Note: the PDK is modified. The flow below ran on ASAP7 with modified .lib files, in which the cells' delays, pin capacitances and power were randomly rescaled. The results are therefore not those of the original ASAP7. The other PDK files (.lef, .gds, wire RC) are unchanged.

[config.mk]
export PLATFORM = asap7
export DESIGN_NAME = acc61_sequencer_flat
export DESIGN_NICKNAME = d
export VERILOG_FILES = /design/src/rtl/acc61_pkg.sv /design/src/rtl/acc61_if.sv /design/src/rtl/acc61_zext_add.sv /design/src/rtl/acc61_sequencer.sv /design/src/flat_wrapper.sv
export SDC_FILE = /design/constraint.sdc
export NUM_CORES = 1
export LEC_CHECK = 0
export ABC_AREA = 1
export ABC_CLOCK_PERIOD_IN_PS = 770
export BC_NLDM_LIB_FILES = /design/modified/asap7sc7p5t_AO_RVT_FF_nldm_211120.lib /design/modified/asap7sc7p5t_INVBUF_RVT_FF_nldm_220122.lib /design/modified/asap7sc7p5t_OA_RVT_FF_nldm_211120.lib /design/modified/asap7sc7p5t_SIMPLE_RVT_FF_nldm_211120.lib /design/modified/asap7sc7p5t_SEQ_RVT_FF_nldm_220123.lib
export BUFFER_PORTS_ARGS = -buffer_cell BUFx2_ASAP7_75t_R
export CAP_MARGIN = 30
export CELL_PAD_IN_SITES_DETAIL_PLACEMENT = 1
export CELL_PAD_IN_SITES_GLOBAL_PLACEMENT = 1
export CORE_UTILIZATION = 48
export CORNER = BC
export CTS_CLUSTER_DIAMETER = 50
export DETAILED_ROUTE_END_ITERATION = 6
export HOLD_SLACK_MARGIN = 8.0
export MAX_ROUTING_LAYER = M5
export PLACE_DENSITY_LB_ADDON = 0.1
export SLEW_MARGIN = 5
export SYNTH_ARGS = -nofsm -noshare
export SYNTH_HDL_FRONTEND = slang
export SYNTH_SLANG_ARGS = --single-unit
[constraint.sdc]
# times in ps, capacitances in fF
create_clock -name clk -period 770 [get_ports clk]
set_input_delay 38.5 -clock clk [delete_from_list [all_inputs] [get_ports clk]]
set_output_delay 38.5 -clock clk [all_outputs]
set_load 2 [all_outputs]
[src/rtl/acc61_pkg.sv]
// Shared widths and FSM state encoding for the acc61 accumulate sequencer.
// Imported by acc61_if, acc61_zext_add and acc61_sequencer.
package acc61_pkg;

  localparam int ACC_W = 61;
  localparam int PP_W  = 45;
  localparam int CNT_W = 4;

  typedef enum logic [1:0] {
    ST_IDLE  = 2'd0,
    ST_ACCUM = 2'd1,
    ST_DONE  = 2'd2
  } state_e;

endpackage

[src/rtl/acc61_if.sv]
// Start / partial-product / result handshake bundle of acc61_sequencer.
// master: job source and result consumer; slave: the sequencer.
interface acc61_if
  import acc61_pkg::*;
#(
  parameter int AW = ACC_W,
  parameter int PW = PP_W,
  parameter int CW = CNT_W
);

  logic          start_valid;
  logic          start_ready;
  logic [AW-1:0] start_init;
  logic [CW-1:0] start_count;
  logic          pp_valid;
  logic          pp_ready;
  logic [PW-1:0] pp_data;
  logic          res_valid;
  logic          res_ready;
  logic [AW-1:0] res_data;
  logic          res_ovf;
  logic          busy;

  modport master (
    output start_valid, start_init, start_count,
    output pp_valid, pp_data, res_ready,
    input  start_ready, pp_ready, res_valid,
    input  res_data, res_ovf, busy
  );

  modport slave (
    input  start_valid, start_init, start_count,
    input  pp_valid, pp_data, res_ready,
    output start_ready, pp_ready, res_valid,
    output res_data, res_ovf, busy
  );

endinterface

[src/rtl/acc61_zext_add.sv]
// Combinational adder pass: sum = a + zero-extended b, with carry-out.
// Ports: a (AW), b (PW), sum (AW+1, MSB is carry-out).
module acc61_zext_add
  import acc61_pkg::*;
#(
  parameter int AW = ACC_W,
  parameter int PW = PP_W
) (
  input  logic [AW-1:0] a,
  input  logic [PW-1:0] b,
  output logic [AW:0]   sum
);

  logic [AW:0] b_ext;

  assign b_ext = {{(AW + 1 - PW){1'b0}}, b};
  assign sum   = {1'b0, a} + b_ext;

endmodule

[src/rtl/acc61_sequencer.sv]
// Multi-cycle 61b += 45b accumulate controller (IDLE/ACCUM/DONE).
// Ports: clk, rst (sync, active-high), bus (acc61_if.slave).
// Optional ACC61_OVF_FLAG_EN: sticky carry-out reported on res_ovf.
module acc61_sequencer
  import acc61_pkg::*;
(
  input  logic     clk,
  input  logic     rst,
  acc61_if.slave   bus
);

  state_e             state;
  state_e             state_n;
  logic [ACC_W-1:0]   acc;
  logic [CNT_W-1:0]   remaining;
  logic [ACC_W:0]     sum;
  logic               start_ready_q;
  logic               pp_ready_q;
  logic               res_valid_q;
  logic               busy_q;
  logic               start_hs;
  logic               pp_hs;
  logic               res_hs;

  acc61_zext_add #(
    .AW (ACC_W),
    .PW (PP_W)
  ) u_add (
    .a   (acc),
    .b   (bus.pp_data),
    .sum (sum)
  );

  assign start_hs = bus.start_valid & start_ready_q;
  assign pp_hs    = bus.pp_valid & pp_ready_q;
  assign res_hs   = res_valid_q & bus.res_ready;

  always_comb begin
    state_n = state;
    unique case (state)
      ST_IDLE: begin
        if (start_hs)
          state_n = (bus.start_count == '0) ? ST_DONE : ST_ACCUM;
      end
      ST_ACCUM: begin
        if (pp_hs && remaining == CNT_W'(1))
          state_n = ST_DONE;
      end
      ST_DONE: begin
        if (res_hs)
          state_n = ST_IDLE;
      end
      default: state_n = ST_IDLE;
    endcase
  end

  // Handshake flags are registered copies of the next-state decode.
  always_ff @(posedge clk) begin
    if (rst) begin
      state         <= ST_IDLE;
      acc           <= '0;
      remaining     <= '0;
      start_ready_q <= 1'b1;
      pp_ready_q    <= 1'b0;
      res_valid_q   <= 1'b0;
      busy_q        <= 1'b0;
    end else begin
      state         <= state_n;
      start_ready_q <= (state_n == ST_IDLE);
      pp_ready_q    <= (state_n == ST_ACCUM);
      res_valid_q   <= (state_n == ST_DONE);
      busy_q        <= (state_n != ST_IDLE);
      if (start_hs) begin
        acc       <= bus.start_init;
        remaining <= bus.start_count;
      end else if (pp_hs) begin
        acc       <= sum[ACC_W-1:0];
        remaining <= remaining - CNT_W'(1);
      end
    end
  end

`ifdef ACC61_OVF_FLAG_EN
  logic ovf;

  always_ff @(posedge clk) begin
    if (rst)
      ovf <= 1'b0;
    else if (start_hs)
      ovf <= 1'b0;
    else if (pp_hs)
      ovf <= ovf | sum[ACC_W];
  end

  assign bus.res_ovf = ovf;
`else
  logic unused_carry;

  assign unused_carry = sum[ACC_W];
  assign bus.res_ovf  = 1'b0;
`endif

  assign bus.start_ready = start_ready_q;
  assign bus.pp_ready    = pp_ready_q;
  assign bus.res_valid   = res_valid_q;
  assign bus.busy        = busy_q;
  assign bus.res_data    = acc;

endmodule
[src/flat_wrapper.sv]
// flat-port wrapper written by rule: the top's interface ports become plain ports
module acc61_sequencer_flat import acc61_pkg::*;
  (clk, rst, bus_start_valid, bus_start_init, bus_start_count, bus_pp_valid, bus_pp_data, bus_res_ready, bus_start_ready, bus_pp_ready, bus_res_valid, bus_res_data, bus_res_ovf, bus_busy);
  acc61_if bus_i ();
  input  logic clk;
  input  logic rst;
  input wire logic [$bits(bus_i.start_valid)-1:0] bus_start_valid;
  input wire logic [$bits(bus_i.start_init)-1:0] bus_start_init;
  input wire logic [$bits(bus_i.start_count)-1:0] bus_start_count;
  input wire logic [$bits(bus_i.pp_valid)-1:0] bus_pp_valid;
  input wire logic [$bits(bus_i.pp_data)-1:0] bus_pp_data;
  input wire logic [$bits(bus_i.res_ready)-1:0] bus_res_ready;
  output wire logic [$bits(bus_i.start_ready)-1:0] bus_start_ready;
  output wire logic [$bits(bus_i.pp_ready)-1:0] bus_pp_ready;
  output wire logic [$bits(bus_i.res_valid)-1:0] bus_res_valid;
  output wire logic [$bits(bus_i.res_data)-1:0] bus_res_data;
  output wire logic [$bits(bus_i.res_ovf)-1:0] bus_res_ovf;
  output wire logic [$bits(bus_i.busy)-1:0] bus_busy;
  assign bus_i.start_valid = bus_start_valid;
  assign bus_i.start_init = bus_start_init;
  assign bus_i.start_count = bus_start_count;
  assign bus_i.pp_valid = bus_pp_valid;
  assign bus_i.pp_data = bus_pp_data;
  assign bus_i.res_ready = bus_res_ready;
  assign bus_start_ready = bus_i.start_ready;
  assign bus_pp_ready = bus_i.pp_ready;
  assign bus_res_valid = bus_i.res_valid;
  assign bus_res_data = bus_i.res_data;
  assign bus_res_ovf = bus_i.res_ovf;
  assign bus_busy = bus_i.busy;
  acc61_sequencer u_core (.clk(clk), .rst(rst), .bus(bus_i));
endmodule
[asap7_excerpts/config.mk]
# From asap7/config.mk (excerpt)
# A value set with ?= is a default, which the design's own settings replace.
export DONT_USE_CELLS          = *x1p*_ASAP7* *xp*_ASAP7*
export DONT_USE_CELLS          += SDF* ICG*
export IO_PLACER_H             ?= M4
export IO_PLACER_V             ?= M5
export PLACE_DENSITY ?= 0.60
export MIN_ROUTING_LAYER       ?= M2
export MIN_CLK_ROUTING_LAYER   ?= M4
export MAX_ROUTING_LAYER       ?= M7
[asap7_excerpts/tech.lef]
# From asap7/lef/asap7_tech_1x_201209.lef (excerpt)
LAYER M2
  TYPE ROUTING ;
  DIRECTION HORIZONTAL ;
  WIDTH 0.018 ;
  PITCH 0.045 0.036 ;
END M2
LAYER M3
  TYPE ROUTING ;
  DIRECTION VERTICAL ;
  PITCH 0.036 ;
  WIDTH 0.018 ;
END M3
LAYER M4
  TYPE ROUTING ;
  DIRECTION HORIZONTAL ;
  PITCH 0.048 ;
  WIDTH 0.024 ;
END M4
LAYER M5
  TYPE ROUTING ;
  DIRECTION VERTICAL ;
  PITCH 0.048 ;
  WIDTH 0.024 ;
END M5
LAYER M6
  TYPE ROUTING ;
  DIRECTION HORIZONTAL ;
  PITCH 0.064 ;
  WIDTH 0.032 ;
END M6
LAYER M7
  TYPE ROUTING ;
  DIRECTION VERTICAL ;
  PITCH 0.064 ;
  WIDTH 0.032 ;
  TYPE ROUTING ;
  DIRECTION VERTICAL ;
END M7
# From asap7/lef/asap7sc7p5t_28_R_1x_220121a.lef (excerpt)
SITE asap7sc7p5t
  CLASS CORE ;
  SIZE 0.054 BY 0.270 ;
END asap7sc7p5t
[asap7_excerpts/setRC.tcl]
# From asap7/setRC.tcl (excerpt)
# kohm/um and fF/um, for estimates until the routed wires are extracted.
set_layer_rc -layer M2 -resistance 4.62311E-02 -capacitance 1.84542E-01
set_layer_rc -layer M3 -resistance 3.63251E-02 -capacitance 1.53955E-01
set_layer_rc -layer M4 -resistance 2.03083E-02 -capacitance 1.89434E-01
set_layer_rc -layer M5 -resistance 1.93005E-02 -capacitance 1.71593E-01
set_layer_rc -layer M6 -resistance 1.18619E-02 -capacitance 1.76146E-01
set_layer_rc -layer M7 -resistance 1.25311E-02 -capacitance 1.47030E-01
set_wire_rc -signal -resistance 3.23151E-02 -capacitance 1.73323E-01
set_wire_rc -clock -resistance 5.13971E-02 -capacitance 1.44549E-01
[asap7_excerpts/modified/cells.lib]
/* modified .lib (not the original values) */
/* Excerpt of the modified library that the flow read. Cells: for some kinds of gate, the type with
   the most instances after synthesis (run 1). Some cells of the worst setup path after layout (run
   1) are included. Some of that path's arcs have their delay table, with only the index points near
   the path's slews and loads. Further tables are examples, with their first few index points only.
   All files have the units and conditions of the first. Everything else is left out. */
/* /design/modified/asap7sc7p5t_AO_RVT_FF_nldm_211120.lib (modified) */
library (asap7sc7p5t_AO_RVT_FF_nldm_211120) {
  delay_model : table_lookup;
  capacitive_load_unit (1,ff);
  leakage_power_unit : "1pW";
  time_unit : "1ps";
  voltage_unit : "1V";
  input_threshold_pct_fall : 50;
  input_threshold_pct_rise : 50;
  nom_voltage : 0.77;
  output_threshold_pct_fall : 50;
  output_threshold_pct_rise : 50;
  slew_lower_threshold_pct_fall : 10;
  slew_lower_threshold_pct_rise : 10;
  slew_upper_threshold_pct_fall : 90;
  slew_upper_threshold_pct_rise : 90;
  lu_table_template (delay_template_7x7_x1) {
    variable_1 : input_net_transition;
    variable_2 : total_output_net_capacitance;
  }
  cell (AOI21x1_ASAP7_75t_R) {
    area : 0.11664;
    leakage_power () {
      value : 110.686;
    }
    pin (Y) {
      direction : output;
      function : "(!A1 * !B) + (!A2 * !B)";
      max_capacitance : 23.04;
      timing () {
        related_pin : "A2";
        timing_sense : negative_unate;
        timing_type : combinational;
        cell_rise (delay_template_7x7_x1) {
          index_1 ("20, 40");
          index_2 ("0.36, 0.72");
          values ( \
            "11.3679, 12.8072", \
            "14.2216, 15.9561" \
          );
        }
      }
    }
    pin (A1) {
      direction : input;
      capacitance : 1.21499;
    }
    pin (A2) {
      direction : input;
      capacitance : 1.06797;
    }
    pin (B) {
      direction : input;
      capacitance : 1.21679;
    }
  }
}
/* /design/modified/asap7sc7p5t_INVBUF_RVT_FF_nldm_220122.lib (modified) */
library (asap7sc7p5t_INVBUF_RVT_FF_nldm_211120) {
  lu_table_template (delay_template_7x7_x1) {
    variable_1 : input_net_transition;
    variable_2 : total_output_net_capacitance;
  }
  cell (BUFx2_ASAP7_75t_R) {
    area : 0.0729;
    leakage_power () {
      value : 98.2858;
    }
    pin (Y) {
      direction : output;
      function : "A";
      max_capacitance : 92.16;
    }
    pin (A) {
      direction : input;
      capacitance : 0.784777;
    }
  }
  cell (BUFx3_ASAP7_75t_R) {
    area : 0.08748;
    pin (Y) {
      direction : output;
      function : "A";
      max_capacitance : 92.16;
      timing () {
        related_pin : "A";
        timing_sense : positive_unate;
        timing_type : combinational;
        cell_rise (delay_template_7x7_x1) {
          index_1 ("160, 320");
          index_2 ("23.04, 46.08");
          values ( \
            "72.9423, 102.472", \
            "84.046, 113.311" \
          );
        }
      }
    }
    pin (A) {
      direction : input;
      capacitance : 0.943178;
    }
  }
  cell (INVx1_ASAP7_75t_R) {
    area : 0.04374;
    leakage_power () {
      value : 40.7702;
    }
    pin (Y) {
      direction : output;
      function : "!A";
      max_capacitance : 46.08;
    }
    pin (A) {
      direction : input;
      capacitance : 0.64953;
    }
  }
  cell (INVx2_ASAP7_75t_R) {
    area : 0.05832;
    pin (Y) {
      direction : output;
      function : "!A";
      max_capacitance : 92.16;
      timing () {
        related_pin : "A";
        timing_sense : negative_unate;
        timing_type : combinational;
        cell_fall (delay_template_7x7_x1) {
          index_1 ("20, 40");
          index_2 ("2.88, 5.76, 11.52");
          values ( \
            "13.8824, 19.9529, 29.6245", \
            "17.8052, 25.9107, 38.0481" \
          );
        }
      }
    }
    pin (A) {
      direction : input;
      capacitance : 1.25443;
    }
  }
}
/* /design/modified/asap7sc7p5t_OA_RVT_FF_nldm_211120.lib (modified) */
library (asap7sc7p5t_OA_RVT_FF_nldm_211120) {
  lu_table_template (delay_template_7x7_x1) {
    variable_1 : input_net_transition;
    variable_2 : total_output_net_capacitance;
  }
  power_lut_template (power_template_7x7_x1) {
    variable_1 : input_transition_time;
    variable_2 : total_output_net_capacitance;
  }
  cell (OA21x2_ASAP7_75t_R) {
    area : 0.10206;
    pin (Y) {
      direction : output;
      function : "(A1 * B) + (A2 * B)";
      max_capacitance : 92.16;
      timing () {
        related_pin : "A2";
        timing_sense : positive_unate;
        timing_type : combinational;
        cell_rise (delay_template_7x7_x1) {
          index_1 ("80, 160");
          index_2 ("1.44, 2.88");
          values ( \
            "27.9889, 30.6304", \
            "34.1235, 36.9987" \
          );
        }
      }
    }
    pin (A1) {
      direction : input;
      capacitance : 0.772946;
    }
    pin (A2) {
      direction : input;
      capacitance : 0.810612;
    }
    pin (B) {
      direction : input;
      capacitance : 0.795401;
    }
  }
  cell (OAI21x1_ASAP7_75t_R) {
    area : 0.11664;
    leakage_power () {
      value : 150.182;
    }
    pin (Y) {
      direction : output;
      function : "(!A1 * !A2) + (!B)";
      max_capacitance : 46.08;
      internal_power () {
        related_pin : "B";
        when : "(!A1 * A2)";
        rise_power (power_template_7x7_x1) {
          index_1 ("5, 10");
          index_2 ("0.72, 1.44");
          values ( \
            "0.668013, 0.68093", \
            "0.652538, 0.660332" \
          );
        }
      }
    }
    pin (A1) {
      direction : input;
      capacitance : 1.54901;
    }
    pin (A2) {
      direction : input;
      capacitance : 1.34865;
    }
    pin (B) {
      direction : input;
      capacitance : 1.72361;
    }
  }
}
/* /design/modified/asap7sc7p5t_SIMPLE_RVT_FF_nldm_211120.lib (modified) */
library (asap7sc7p5t_SIMPLE_RVT_FF_nldm_250407) {
  lu_table_template (delay_template_7x7) {
    variable_1 : input_net_transition;
    variable_2 : total_output_net_capacitance;
  }
  power_lut_template (power_template_7x7) {
    variable_1 : input_transition_time;
    variable_2 : total_output_net_capacitance;
  }
  cell (AND2x2_ASAP7_75t_R) {
    area : 0.08748;
    cell_leakage_power : 107.84;
    leakage_power () {
      value : 107.84;
    }
    pin (Y) {
      direction : output;
      function : "(A * B)";
      max_capacitance : 92.16;
      timing () {
        related_pin : "A";
        timing_sense : positive_unate;
        timing_type : combinational;
        cell_fall (delay_template_7x7) {
          index_1 ("10, 20, 40");
          index_2 ("46.08, 92.16");
          values ( \
            "57.3004, 101.219", \
            "60.0787, 103.965", \
            "64.5823, 108.467" \
          );
        }
      }
    }
    pin (A) {
      direction : input;
      capacitance : 0.565527;
    }
    pin (B) {
      direction : input;
      capacitance : 0.577011;
    }
  }
  cell (FAx1_ASAP7_75t_R) {
    area : 0.20412;
    cell_leakage_power : 162.882;
    leakage_power () {
      value : 162.882;
    }
    pin (CON) {
      direction : output;
      function : "(!A * !B) + (!A * !CI) + (!B * !CI)";
      max_capacitance : 46.08;
      timing () {
        related_pin : "A";
        timing_sense : negative_unate;
        timing_type : combinational;
        cell_rise (delay_template_7x7) {
          index_1 ("5, 10");
          index_2 ("0.72, 1.44, 2.88");
          values ( \
            "17.2767, 21.926, 31.1223", \
            "18.9425, 23.6074, 32.831" \
          );
        }
      }
    }
    pin (SN) {
      direction : output;
      function : "(A * B * !CI) + (A * !B * CI) + (!A * B * CI) + (!A * !B * !CI)";
      max_capacitance : 46.08;
    }
    pin (A) {
      direction : input;
      capacitance : 2.10458;
    }
    pin (B) {
      direction : input;
      capacitance : 2.30924;
    }
    pin (CI) {
      direction : input;
      capacitance : 1.70083;
    }
  }
  cell (NAND2x1_ASAP7_75t_R) {
    area : 0.08748;
    cell_leakage_power : 116.836;
    leakage_power () {
      value : 116.836;
    }
    pin (Y) {
      direction : output;
      function : "(!A) + (!B)";
      max_capacitance : 46.08;
      timing () {
        related_pin : "A";
        timing_sense : negative_unate;
        timing_type : combinational;
        cell_rise (delay_template_7x7) {
          index_1 ("5, 10, 20");
          index_2 ("0.72, 1.44, 2.88");
          values ( \
            "6.51415, 8.19605, 11.4654", \
            "7.89094, 9.58289, 12.8745", \
            "10.3272, 12.3404, 15.7618" \
          );
        }
      }
      internal_power () {
        related_pin : "B";
        rise_power (power_template_7x7) {
          index_1 ("5, 10");
          index_2 ("0.72, 1.44");
          values ( \
            "0.32633, 0.356784", \
            "0.297632, 0.324054" \
          );
        }
      }
    }
    pin (A) {
      direction : input;
      capacitance : 1.34872;
    }
    pin (B) {
      direction : input;
      capacitance : 1.35069;
    }
  }
  cell (NOR2x1_ASAP7_75t_R) {
    area : 0.08748;
    cell_leakage_power : 66.9744;
    leakage_power () {
      value : 66.9744;
    }
    pin (Y) {
      direction : output;
      function : "(!A * !B)";
      max_capacitance : 46.08;
      timing () {
        related_pin : "A";
        timing_sense : negative_unate;
        timing_type : combinational;
        cell_rise (delay_template_7x7) {
          index_1 ("5, 10");
          index_2 ("0.72, 1.44, 2.88");
          values ( \
            "6.45256, 8.24906, 11.7628", \
            "7.61158, 9.46542, 12.9967" \
          );
        }
      }
    }
    pin (A) {
      direction : input;
      capacitance : 1.03497;
    }
    pin (B) {
      direction : input;
      capacitance : 1.04898;
    }
  }
  cell (OR2x2_ASAP7_75t_R) {
    area : 0.08748;
    cell_leakage_power : 180.49;
    leakage_power () {
      value : 180.49;
    }
    pin (Y) {
      direction : output;
      function : "(A) + (B)";
      max_capacitance : 92.16;
      timing () {
        related_pin : "A";
        timing_sense : positive_unate;
        timing_type : combinational;
        cell_rise (delay_template_7x7) {
          index_1 ("5, 10");
          index_2 ("1.44, 2.88, 5.76");
          values ( \
            "13.5695, 15.807, 19.7515", \
            "15.0522, 17.2839, 21.2357" \
          );
        }
      }
    }
    pin (A) {
      direction : input;
      capacitance : 0.585601;
    }
    pin (B) {
      direction : input;
      capacitance : 0.583483;
    }
  }
  cell (TIELOx1_ASAP7_75t_R) {
    area : 0.04374;
    cell_leakage_power : 1.64235;
    leakage_power () {
      value : 1.64235;
    }
    pin (L) {
      direction : output;
      function : "0";
    }
  }
  cell (XNOR2x2_ASAP7_75t_R) {
    area : 0.16038;
    cell_leakage_power : 307.186;
    leakage_power () {
      value : 307.186;
    }
    pin (Y) {
      direction : output;
      function : "(A * B) + (!A * !B)";
      max_capacitance : 92.16;
      timing () {
        related_pin : "A";
        timing_sense : non_unate;
        timing_type : combinational;
        cell_rise (delay_template_7x7) {
          index_1 ("5, 10, 20");
          index_2 ("1.44, 2.88");
          values ( \
            "20.1132, 22.3126", \
            "21.234, 23.4386", \
            "23.1955, 25.3973" \
          );
        }
      }
    }
    pin (A) {
      direction : input;
      capacitance : 1.0606;
    }
    pin (B) {
      direction : input;
      capacitance : 0.994053;
    }
  }
}
/* /design/modified/asap7sc7p5t_SEQ_RVT_FF_nldm_220123.lib (modified) */
library (asap7sc7p5t_SEQ_RVT_FF_nldm_220123) {
  lu_table_template (delay_template_7x7) {
    variable_1 : input_net_transition;
    variable_2 : total_output_net_capacitance;
  }
  power_lut_template (passive_power_template_7x1) {
    variable_1 : input_transition_time;
  }
  cell (DFFHQNx1_ASAP7_75t_R) {
    area : 0.2916;
    leakage_power () {
      value : 307.424;
    }
    pin (QN) {
      direction : output;
      function : "IQN";
      max_capacitance : 46.08;
      timing () {
        related_pin : "CLK";
        timing_sense : non_unate;
        timing_type : rising_edge;
        cell_rise (delay_template_7x7) {
          index_1 ("20, 40, 80");
          index_2 ("0.72, 1.44");
          values ( \
            "47.7435, 51.9435", \
            "52.4128, 56.6205", \
            "58.491, 62.6984" \
          );
        }
      }
    }
    pin (CLK) {
      direction : input;
      capacitance : 0.52201;
      internal_power () {
        when : "(!D * !QN)";
        fall_power (passive_power_template_7x1) {
          index_1 ("5, 10");
          values ( \
            "0.664244, 0.658882" \
          );
        }
      }
    }
    pin (D) {
      direction : input;
      capacitance : 0.62135;
    }
    ff (IQN,IQNN) {
      clocked_on : "CLK";
      next_state : "!D";
    }
  }
}
The following results are with the modified .lib, not the original.
* Cells and area after synthesis (run 1), for the excerpt's cell types
Instances and area:
- NAND2x1 | count 190, area of all instances 16.621 µm²
- OAI21x1 | count 179, area of all instances 20.879 µm²
- INVx1 | count 150, area of all instances 6.561 µm²
- NOR2x1 | count 128, area of all instances 11.197 µm²
- AOI21x1 | count 112, area of all instances 13.064 µm²
- DFFHQNx1 | count 69, area of all instances 20.120 µm²
- AND2x2 | count 56, area of all instances 4.899 µm²
- OA21x2 | count 53, area of all instances 5.409 µm²
- XNOR2x2 | count 51, area of all instances 8.179 µm²
- INVx2 | count 36, area of all instances 2.100 µm²
- BUFx2 | count 25, area of all instances 1.822 µm²
- OR2x2 | count 7, area of all instances 0.612 µm²
- BUFx3 | count 3, area of all instances 0.262 µm²
- FAx1 | count 1, area of all instances 0.204 µm²
- TIELOx1 | count 1, area of all instances 0.044 µm²
- other types (23) | count 238, area of all instances 30.443 µm²
- all cells | count 1299, area of all instances 142.417 µm²

* Worst setup path after layout (run 1), arc by arc
Extracted parasitics: loads include the wires, and delays are computed at the effective capacitance, not at the whole load.
Launch: kind reg2reg, launch clock arrival 78.8 ps
Arcs:
- DFFHQNx1 | timing arc CLK -> QN, edge in and out rise -> rise, input wire delay 0.0 ps, input transition 28.2 ps, output load 1.29 fF, arc delay 53.0 ps
- INVx2 | timing arc A -> Y, edge in and out rise -> fall, input wire delay 0.1 ps, input transition 20.5 ps, output load 9.32 fF, arc delay 25.6 ps
- AND2x2 | timing arc A -> Y, edge in and out fall -> fall, input wire delay 0.4 ps, input transition 39.1 ps, output load 50.79 fF, arc delay 59.1 ps
- INVx2 | timing arc A -> Y, edge in and out fall -> rise, input wire delay 4.7 ps, input transition 121.0 ps, output load 45.33 fF, arc delay 133.2 ps
- BUFx3 | timing arc A -> Y, edge in and out rise -> rise, input wire delay 1.4 ps, input transition 238.8 ps, output load 28.01 fF, arc delay 81.6 ps
- OA21x2 | timing arc A2 -> Y, edge in and out rise -> rise, input wire delay 7.5 ps, input transition 96.3 ps, output load 1.85 fF, arc delay 30.0 ps
- OAI21x1 | timing arc B -> Y, edge in and out rise -> fall, input wire delay 0.2 ps, input transition 12.9 ps, output load 1.13 fF, arc delay 9.3 ps
- AOI21x1 | timing arc A2 -> Y, edge in and out fall -> rise, input wire delay 0.1 ps, input transition 24.6 ps, output load 0.70 fF, arc delay 13.5 ps
End of the path: arrival time 498.3 ps, required time 834.0 ps, setup slack 335.7 ps

The following results are with the modified .lib, not the original.
==> impl_metrics.json, run 1 <==
{
  "status": "finished, final reports clean",
  "worst_slew_pin_slew_ps": 250,
  "startpoint_type": "flop",
  "yosys_warnings": 1,
  "m4_length_um": 358,
  "synth_area_per_cell_um2": 0.110,
  "synth_area_leaders": "OAI21x1 (15%), DFFHQNx1 (14%), NAND2x1 (12%), AOI21x1 (9.2%), NOR2x1 (7.9%)",
  "switching_share_pct": 43.9,
  "clock.fmax_ghz": 2.30,
  "r2r_end": "u_core.bus.res_data[55]",
  "hold_buffers": 109,
  "end_kind": "flop",
  "r2r-start": "u_core.bus.start_ready",
  "wl_m2_mm": 1.65,
  "fin_tns_setup_ps": 0,
  "drive_above_1_share_pct": 39.3,
  "rrSetupSlack_ps": 336,
  "power_leakage_uw": 0.166,
  "syn-num-nets": 1415,
  "fillers": 2429,
  "ys.flop_type": "DFFHQNx1",
  "area_delta_synth_final_pct": 16.9,
  "period_share_pct": 56.4,
  "top_layer": "M5",
  "drc": 0,
  "via_per_inst": 7.08,
  "dp_hpwl_mm": 3.24,
  "cts_setup_buffers": 0,
  "diodes": 0,
  "wl_mm": 3.94,
  "multi_input_area_um2": 111,
  "netlist_top_cells_count": "NAND2x1 (190), OAI21x1 (179), INVx1 (150)",
  "peakVddDrop_mv": 1.82,
  "track_usage_pct": 17.0,
  "cts_resized": 0,
  "synth_top_area_share_pct": 14.7,
  "finalSetupViolCount": 0,
  "maxCapViolCount": 0,
  "routabilityCongestion": 0.718,
  "worstPathArrival_ps": 498,
  "synth-seq-cells": 69,
  "fp.dieW_um": 19.2,
  "drtIter0Drc": 94,
  "wire_per_inst_um": 2.31,
  "p_int_uw": 430,
  "register_area_um2": 20.1,
  "syn_inst": 1299,
  "slew_headroom_pct": 22.0,
  "path_clk_slew_ps": 29,
  "critPathMaxFanout": 40,
  "holdPathStages": 2,
  "yosysMostFrequentCell": "NAND2x1",
  "clock_path_buffers": 2,
  "combPwrFrac_pct": 64.3,
  "worstHoldStart": "rst",
  "grt_first_pass_wirelength_mm": 6.02,
  "nNetsFinal": 1690,
  "synth_top_area_cell": "OAI21x1",
  "cts_buffers": 9,
  "seq_power_share_pct": 21.6,
  "die_h_um": 19.2,
  "required_ps": 834,
  "clock_latency_ps": 79,
  "ant_nets": 0,
  "power_density_mw_per_mm2": 4600,
  "async_reset_ff_share_pct": 0,
  "drv_slew": 0,
  "portBuffers": 179,
  "dpl_cell_area_um2": 157,
  "grt_pass1_vias": 11579,
  "initial_utilization_pct": 48.8,
  "cts_root_buf": "BUFx4",
  "synth_area_um2": 142,
  "min_period_ps": 434,
  "dr.pass1.iters": 3,
  "rsz0062_at_grt": "false",
  "core_area_um2": 292,
  "grt_max_degree": 43,
  "rows": 63,
  "hold_violations": 0,
  "crit_type": "flop to flop",
  "dieArea_um2": 370,
  "hold_path.class": "input port to flop",
  "finClkSkew_ps": 5.19,
  "cts.sinks": 69,
  "h-tree-depth": 3,
  "ys_types": 38,
  "clkPwrFrac_pct": 14.1,
  "boundaryPins": 181,
  "vias": 12064,
  "wl_m3_mm": 1.84,
  "cts_tree": "built",
  "startpoint": "u_core.bus.start_ready",
  "crit_end": "u_core.bus.res_data[55]",
  "switchingPower_uw": 336,
  "rr_worst_depth": 7,
  "design_area_um2": 167,
  "ys_seq_area_share_pct": 14.1,
  "grt_overflow_total": 0
}
-- per-layer routing --
layer | up-vias | GRT usage, %
M3 | 620 | 25.7
M1 | 4738 | -
M6 | 0 | -
M2 | 6607 | 32.1
M4 | 99 | 3.06
M7 | - | -
M5 | 0 | 2.59
-- registers in the layout, summed over array words and instances (netlist names) --
name / flops
u_core.bus.busy: 1
u_core.bus.res_data: 61
u_core.bus.res_valid: 1
u_core.bus.start_ready: 1
u_core.remaining: 4
u_core.state: 1
-- worst max-delay path, stage by stage (launching register included) --
cell and delay [ps]:
DFFHQNx1 53, INVx2 26, AND2x2 59, INVx2 133
BUFx3 82, OA21x2 30, OAI21x1 9, AOI21x1 13
-- layout make-up --
| cell class | count | area share (%) |
|---|---|---|
| Clock inverter | 7 | 0.368 |
| Tie cell | 1 | 0.0263 |
| Clock buffer | 9 | 0.552 |
| Multi-Input combinational cell | 1008 | 66.4 |
| Timing Repair Buffer | 295 | 12.9 |
| Tap cell | 126 | 2.21 |
| Inverter | 190 | 5.39 |
| Sequential cell | 69 | 12.1 |
-- worst min-delay path by stage --
stage,end,slack [ps]
3_5_place_dp,u_core.bus.res_data[40],64
4_1_cts,u_core.bus.res_data[11],8
5_1_grt,u_core.bus.res_data[31],8
3_3_place_gp,u_core.bus.res_data[59],63
2_1_floorplan,u_core.bus.res_data[36],44
6_report,u_core.bus.res_data[35],10
-- power by group through the flow --
stage / registers (uW) / clock network (uW) / logic, uW
after CTS: 165 / 109 / 491
after global routing: 167 / 114 / 509
after floorplan: 168 / 0 / 404
final: 165 / 108 / 493
after detailed placement: 170 / 0 / 475
after global placement: 170 / 0 / 472
-- placed cells by master (no fill, tap or decap), types with 7 or more instances in the layout --
| cell type | instances |
|---|---|
| BUFx2 | 291 |
| NAND2x1 | 190 |
| OAI21x1 | 179 |
| INVx1 | 150 |
| NOR2x1 | 128 |
| AOI21x1 | 112 |
| DFFHQNx1 | 69 |
| AND2x2 | 56 |
| OA21x2 | 53 |
| XNOR2x2 | 51 |
| NAND2x2 | 43 |
| AND3x1 | 41 |
| INVx2 | 36 |
| NOR2x2 | 33 |
| AO21x1 | 25 |
| AOI22x1 | 17 |
| XOR2x2 | 14 |
| AO32x1 | 13 |
| NAND3x1 | 10 |
| BUFx4 | 9 |
| XNOR2x1 | 7 |
| OR2x2 | 7 |
-- stage by stage --
step | power (uW) | instances | hold slack [ps] | utilization [%] | setup WS [ps]
final | 766 | 1705 | 10.4 | 57.0 | 336
after global routing | 789 | 1705 | 8.04 | 57.0 | 324
after CTS | 766 | 1702 | 8.19 | 56.9 | 332
after detailed placement | 645 | 1577 | 64.3 | 53.7 | 335
after global placement | 642 | 1577 | 63.3 | 53.7 | 343
after floorplan | 572 | 1299 | 44.3 | - | 480
-- cells by family (layout without fill, tap and decap cells) --
kind of cell	after synthesis	in the layout	synth area share [%]
other	1	1	0.0307
buffers and inverters	221	501	8.16
adders and majority gates	1	1	0.143
DFF	69	69	14.1
AOI/OAI and AO/OA	406	406	32.6
and+or+nand+nor	528	528	36.7
xor gates and xnor gates	73	73	8.30
Note: power is estimated with default switching activity, not from simulation.
==> run 2: changes to the inputs <==
--- a/config.mk
+++ b/config.mk
@@ -6,13 +6,13 @@
 export NUM_CORES = 1
 export LEC_CHECK = 0
 export ABC_AREA = 1
-export ABC_CLOCK_PERIOD_IN_PS = 770
+export ABC_CLOCK_PERIOD_IN_PS = 395
 export BC_NLDM_LIB_FILES = /design/modified/asap7sc7p5t_AO_RVT_FF_nldm_211120.lib /design/modified/asap7sc7p5t_INVBUF_RVT_FF_nldm_220122.lib /design/modified/asap7sc7p5t_OA_RVT_FF_nldm_211120.lib /design/modified/asap7sc7p5t_SIMPLE_RVT_FF_nldm_211120.lib /design/modified/asap7sc7p5t_SEQ_RVT_FF_nldm_220123.lib
 export BUFFER_PORTS_ARGS = -buffer_cell BUFx2_ASAP7_75t_R
 export CAP_MARGIN = 30
 export CELL_PAD_IN_SITES_DETAIL_PLACEMENT = 1
 export CELL_PAD_IN_SITES_GLOBAL_PLACEMENT = 1
-export CORE_UTILIZATION = 48
+export CORE_UTILIZATION = 41
 export CORNER = BC
 export CTS_CLUSTER_DIAMETER = 50
 export DETAILED_ROUTE_END_ITERATION = 6
==> constraint.sdc (replaced) <==
# times in ps, capacitances in fF
create_clock -name clk -period 395 [get_ports clk]
set_input_delay 19.75 -clock clk [delete_from_list [all_inputs] [get_ports clk]]
set_output_delay 19.75 -clock clk [all_outputs]
set_load 2 [all_outputs]
The following results are with the modified .lib, not the original.
==> run 2 against run 1 <==
Via count grew 4.3%; largest cell class unchanged; global-route usage shrank 1.2 points; sequential power grew 96%; wire length grew 8.9%; clock-buffer cell count grew 3; clock power grew 100%.
==> impl_metrics.json, run 2 (synthesis gave the netlist of run 1 again) <==
{
  "multi_input_area_um2": 111,
  "largest_register_ffs": 61,
  "slowest_stage": "INVx2",
  "slowest_delay_ps": 63,
  "m4_length_um": 328,
  "maxCapViolCount": 0,
  "status": "finished, final reports clean",
  "r2r-start": "u_core.bus.start_ready",
  "p_int_uw": 907,
  "min_period_ps": 372,
  "wire_per_inst_um": 2.34,
  "via_per_inst": 6.85,
  "period_share_pct": 94.1,
  "dr.pass1.iters": 4,
  "power_leakage_uw": 0.173,
  "pre_cts_slack_ps": 75.0,
  "rows": 68,
  "dpl_cell_area_um2": 158,
  "startpoint_type": "flop",
  "drtIter0Drc": 95,
  "dieArea_um2": 426,
  "clock_latency_ps": 79,
  "wl_mm": 4.29,
  "routabilityCongestion": 0.684,
  "power_density_mw_per_mm2": 8950,
  "initial_utilization_pct": 41.8,
  "hold_violations": 0,
  "cts_buffers": 9,
  "clkPwrFrac_pct": 13.7,
  "wl_m2_mm": 1.86,
  "crit_type": "flop to flop",
  "ant_nets": 0,
  "cts_tree": "built",
  "cts_resized": 0,
  "drc": 0,
  "rr_worst_depth": 10,
  "grt_first_pass_wirelength_mm": 6.50,
  "switching_share_pct": 42.5,
  "hold_end": "u_core.bus.res_data[22]",
  "portBuffers": 179,
  "worst_slack_ps": 23.4,
  "crit_chain": "INVx2 > AND2x2 > INVx2 > BUFx6f > OAI21x1 > BUFx2 > AO21x1 > BUFx2 > AOI21x1 > BUFx2",
  "critPathMaxFanout": 18,
  "grt_overflow_total": 0,
  "fp.dieW_um": 20.6,
  "dp_hpwl_mm": 3.45,
  "seq_power_share_pct": 20.5,
  "switchingPower_uw": 669,
  "required_ps": 462,
  "cts_root_buf": "BUFx4",
  "grt_max_degree": 63,
  "wl_m3_mm": 2.01,
  "final_util_pct": 51.7,
  "worstPathArrival_ps": 439,
  "rsz0062_at_grt": "false",
  "combPwrFrac_pct": 65.8,
  "hold_path.class": "input port to flop",
  "layout.cells.most_common": "BUFx2",
  "drive_above_1_share_pct": 43.7,
  "rrSetupSlack_ps": 23,
  "drv_slew": 0,
  "core_area_um2": 341,
  "finClkSkew_ps": 5.56,
  "h-tree-depth": 3,
  "finalSetupViolCount": 0,
  "clock_path_buffers": 2,
  "boundaryPins": 181,
  "end_kind": "flop",
  "nNetsFinal": 1813,
  "vias": 12586,
  "fin_tns_setup_ps": 0,
  "clock.fmax_ghz": 2.69,
  "register_area_um2": 20.1,
  "final_cell_mix": "BUFx2 (410), NAND2x1 (190), OAI21x1 (179)",
  "worstHoldStart": "rst",
  "track_usage_pct": 15.9,
  "worst_slew_pin_slew_ps": 235,
  "fillers": 2756,
  "die_h_um": 20.6,
  "slew_headroom_pct": 26.6,
  "crit_top_cell": "BUFx2",
  "design_area_um2": 176,
  "r2r_end": "u_core.bus.res_data[18]",
  "holdPathStages": 3,
  "cts.sinks": 69,
  "area_delta_synth_final_pct": 23.7,
  "grt_pass1_vias": 12221,
  "peakVddDrop_mv": 2.45,
  "path_clk_slew_ps": 26,
  "diodes": 0
}
run 2: cell count changes in the layout (fill, tap and decap cells not counted), sizes merged:
cell  before  now
INV      197  194
BUF      304  430
run 2: worst max path at each step:
stage	start	to	slack, ps	cells past startpoint
2_1_floorplan	u_core.bus.res_data[1]	u_core.bus.res_data[20]	105	11
3_3_place_gp	u_core.bus.start_ready	u_core.remaining[1]	80	6
3_5_place_dp	u_core.bus.start_ready	u_core.remaining[1]	75	6
4_1_cts	u_core.bus.start_ready	u_core.bus.res_data[18]	32	10
5_1_grt	u_core.bus.start_ready	u_core.bus.res_data[18]	15	10
6_report	u_core.bus.start_ready	u_core.bus.res_data[18]	23	10
run 2: power by group through the flow:
stage | Sequential, uW | Combinational [uW] | Clock, uW
floorplan | 328 | 788 | 0
global placement | 332 | 930 | 0
detailed placement | 333 | 933 | 0
CTS | 323 | 1030 | 218
global route | 326 | 1070 | 227
finish | 323 | 1040 | 216
run 2: per-layer routing:
metal  track usage, %  part of all wire, %  up-vias
M1                  -                    -     4988
M2               29.4                   43     6917
M3               24.2                   47      572
M4               3.09                  7.6      109
M5               2.36                  2.2        0
M6                  -                    0        0
M7                  -                    0        -
run 2: cell type report:
cell class	count	area share (%)
tie	1	0.0248
sequential	69	11.4
clock inverter	4	0.149
tap	136	2.25
timing repair buffer	418	17.5
multi-input combinational	1008	62.8
inverter	190	5.10
clock buffer	12	0.720
run 2: critical path, delay by kind of cell, from the launching register on:
kind	cells	cell delay, ps
buffers and inverters	6	214
flip-flops	1	53
AO/OA/AOI/OAI	3	42
AND/OR/NAND/NOR	1	36
run 2: timing repair:
item / in CTS / in global routing
hold buffers: 231 / 0
hold endpoints to repair: 69 / 0
setup buffers: 0 / 0
run 2: metrics by stage:
step	hold WS, ps	instances	total power [uW]
after global routing	8.72	1838	1620
after global placement	45.3	1591	1260
after floorplan	25.5	1299	1120
final	11.7	1838	1580
after detailed placement	45.2	1591	1270
after CTS	8.29	1838	1580
==> run 3: changes to the inputs <==
--- a/config.mk
+++ b/config.mk
@@ -10,7 +10,7 @@
 export BC_NLDM_LIB_FILES = /design/modified/asap7sc7p5t_AO_RVT_FF_nldm_211120.lib /design/modified/asap7sc7p5t_INVBUF_RVT_FF_nldm_220122.lib /design/modified/asap7sc7p5t_OA_RVT_FF_nldm_211120.lib /design/modified/asap7sc7p5t_SIMPLE_RVT_FF_nldm_211120.lib /design/modified/asap7sc7p5t_SEQ_RVT_FF_nldm_220123.lib
 export BUFFER_PORTS_ARGS = -buffer_cell BUFx2_ASAP7_75t_R
 export CAP_MARGIN = 30
-export CELL_PAD_IN_SITES_DETAIL_PLACEMENT = 1
+export CELL_PAD_IN_SITES_DETAIL_PLACEMENT = 0
 export CELL_PAD_IN_SITES_GLOBAL_PLACEMENT = 1
 export CORE_UTILIZATION = 41
 export CORNER = BC
The following results are with the modified .lib, not the original.
==> run 3 against run 2 <==
Via count shrank 1.1%; wire length shrank 4.7%; first-iteration DRC count grew 22%; critical endpoint unchanged; clock power shrank 5%; non-clock buffer count grew 1; worst setup slack lost 2.6 ps.
==> impl_metrics.json, run 3 (synthesis gave the netlist of run 1 again) <==
{
  "period_share_pct": 94.7,
  "r2r-start": "u_core.bus.start_ready",
  "switchingPower_uw": 666,
  "register_area_um2": 20.1,
  "top_layer": "M5",
  "portBuffers": 179,
  "cts_buffers": 9,
  "rsz0062_at_grt": "false",
  "layout.cells.most_common": "BUFx2",
  "drive_above_1_share_pct": 43.6,
  "r2r_end": "u_core.bus.res_data[18]",
  "cts_resized": 0,
  "rrSetupSlack_ps": 21,
  "dieArea_um2": 426,
  "ant_nets": 0,
  "final_util_pct": 51.7,
  "dr.pass1.iters": 4,
  "largest_register_ffs": 61,
  "drtIter0Drc": 116,
  "diodes": 0,
  "clock.fmax_ghz": 2.67,
  "switching_share_pct": 42.6,
  "drc": 0,
  "slew_headroom_pct": 26.3,
  "dpl_cell_area_um2": 158,
  "critPathBufInv": 6,
  "fillers": 2128,
  "end_kind": "flop",
  "startpoint_type": "flop",
  "crit_chain": "INVx2 > AND2x2 > INVx2 > BUFx6f > OAI21x1 > BUFx2 > AO21x1 > BUFx2 > AOI21x1 > BUFx2",
  "hold_buffers": 232,
  "drv_slew": 0,
  "routabilityCongestion": 0.684,
  "design_area_um2": 176,
  "power_leakage_uw": 0.173,
  "finClkSkew_ps": 5.81,
  "worstPathArrival_ps": 442,
  "grt_max_degree": 63,
  "multi_input_area_um2": 111,
  "track_usage_pct": 15.2,
  "worst_slack_ps": 20.8,
  "clkPwrFrac_pct": 13.2,
  "crit_cells": 10,
  "rr_worst_depth": 10,
  "fp.dieW_um": 20.6,
  "wl_m2_mm": 1.85,
  "maxCapViolCount": 0,
  "area_delta_synth_final_pct": 23.7,
  "wl_m3_mm": 1.84,
  "core_area_um2": 341,
  "nNetsFinal": 1814,
  "rows": 68,
  "cts.sinks": 69,
  "finalSetupViolCount": 0,
  "peakVddDrop_mv": 2.27,
  "clock_latency_ps": 80,
  "crit_type": "flop to flop",
  "startpoint": "u_core.bus.start_ready",
  "power_density_mw_per_mm2": 8870,
  "die_h_um": 20.6,
  "boundaryPins": 181,
  "crit_top_cell": "BUFx2",
  "grt_pass1_vias": 11716,
  "dp_hpwl_mm": 3.33,
  "grt_first_pass_wirelength_mm": 6.22,
  "m4_length_um": 315,
  "clock_path_buffers": 2,
  "cts_root_buf": "BUFx4",
  "critPathMaxFanout": 18,
  "power_uw": 1560,
  "h-tree-depth": 3,
  "status": "finished, final reports clean",
  "initial_utilization_pct": 41.8,
  "min_period_ps": 374,
  "cts_setup_buffers": 0,
  "fin_tns_setup_ps": 0,
  "p_int_uw": 897,
  "slowest_delay_ps": 64,
  "hold_violations": 0,
  "crit_end": "u_core.bus.res_data[18]",
  "vias": 12447,
  "seq_power_share_pct": 20.6,
  "slowest_stage": "INVx2",
  "cts_tree": "built",
  "final_cell_mix": "BUFx2 (411), NAND2x1 (190), OAI21x1 (179)",
  "crit_family": "buffers and inverters",
  "grt_overflow_total": 0,
  "hold_path.class": "input port to flop",
  "wire_per_inst_um": 2.22,
  "path_clk_slew_ps": 27,
  "required_ps": 463,
  "wl_mm": 4.09,
  "pre_cts_slack_ps": 77.2,
  "via_per_inst": 6.77,
  "worst_slew_pin_slew_ps": 236,
  "combPwrFrac_pct": 66.2
}
## run 3: cell count changes in the layout (fill, tap and decap cells not counted)
cell | before | now
BUFx5 | 3 | 1
BUFx2 | 410 | 411
INVx1 | 151 | 152
BUFx4f | 0 | 1
## run 3: cell type report
class                      instances  share of cell area (%)
multi-input combinational       1008                    62.8
timing repair buffer             419                    17.6
clock inverter                     5                   0.174
tie                                1                  0.0248
tap                              136                    2.25
inverter                         190                    5.10
clock buffer                      11                   0.654
sequential                        69                    11.4
## run 3: worst min path at each step
stage / startpoint / end / slack, ps / cells after the start
after floorplan: bus_start_init[36] / u_core.bus.res_data[36] / 26 / 2
after global placement: bus_start_init[39] / u_core.bus.res_data[39] / 45 / 3
after detailed placement: bus_start_init[39] / u_core.bus.res_data[39] / 45 / 3
after CTS: bus_pp_data[38] / u_core.bus.res_data[38] / 8 / 6
after global routing: rst / u_core.bus.res_data[60] / 9 / 3
final: rst / u_core.bus.res_data[22] / 11 / 3
## run 3: power groups by stage
stage / Clock [uW] / Combinational [uW] / Sequential [uW]
after floorplan: 0 / 788 / 328
after global placement: 0 / 930 / 332
after detailed placement: 0 / 931 / 332
after CTS: 208 / 1030 / 323
after global routing: 217 / 1070 / 326
final: 206 / 1030 / 323
## run 3: routing by layer
metal | global-route usage [%] | vias to the layer above
M7 | - | -
M6 | - | 0
M5 | 2.36 | 0
M4 | 2.41 | 98
M3 | 22.1 | 613
M2 | 30.1 | 6746
M1 | - | 4990
## run 3: metrics by stage
step | std cells | hold slack [ps]
CTS | 1839 | 8.11
detailed placement | 1591 | 45.3
global placement | 1591 | 45.3
finish | 1839 | 11.3
floorplan | 1299 | 25.5
global route | 1839 | 8.70
## run 3: worst min-delay path: stages
cell and delay [ps]:
BUFx2 19, BUFx6f 43, AOI21x1 15
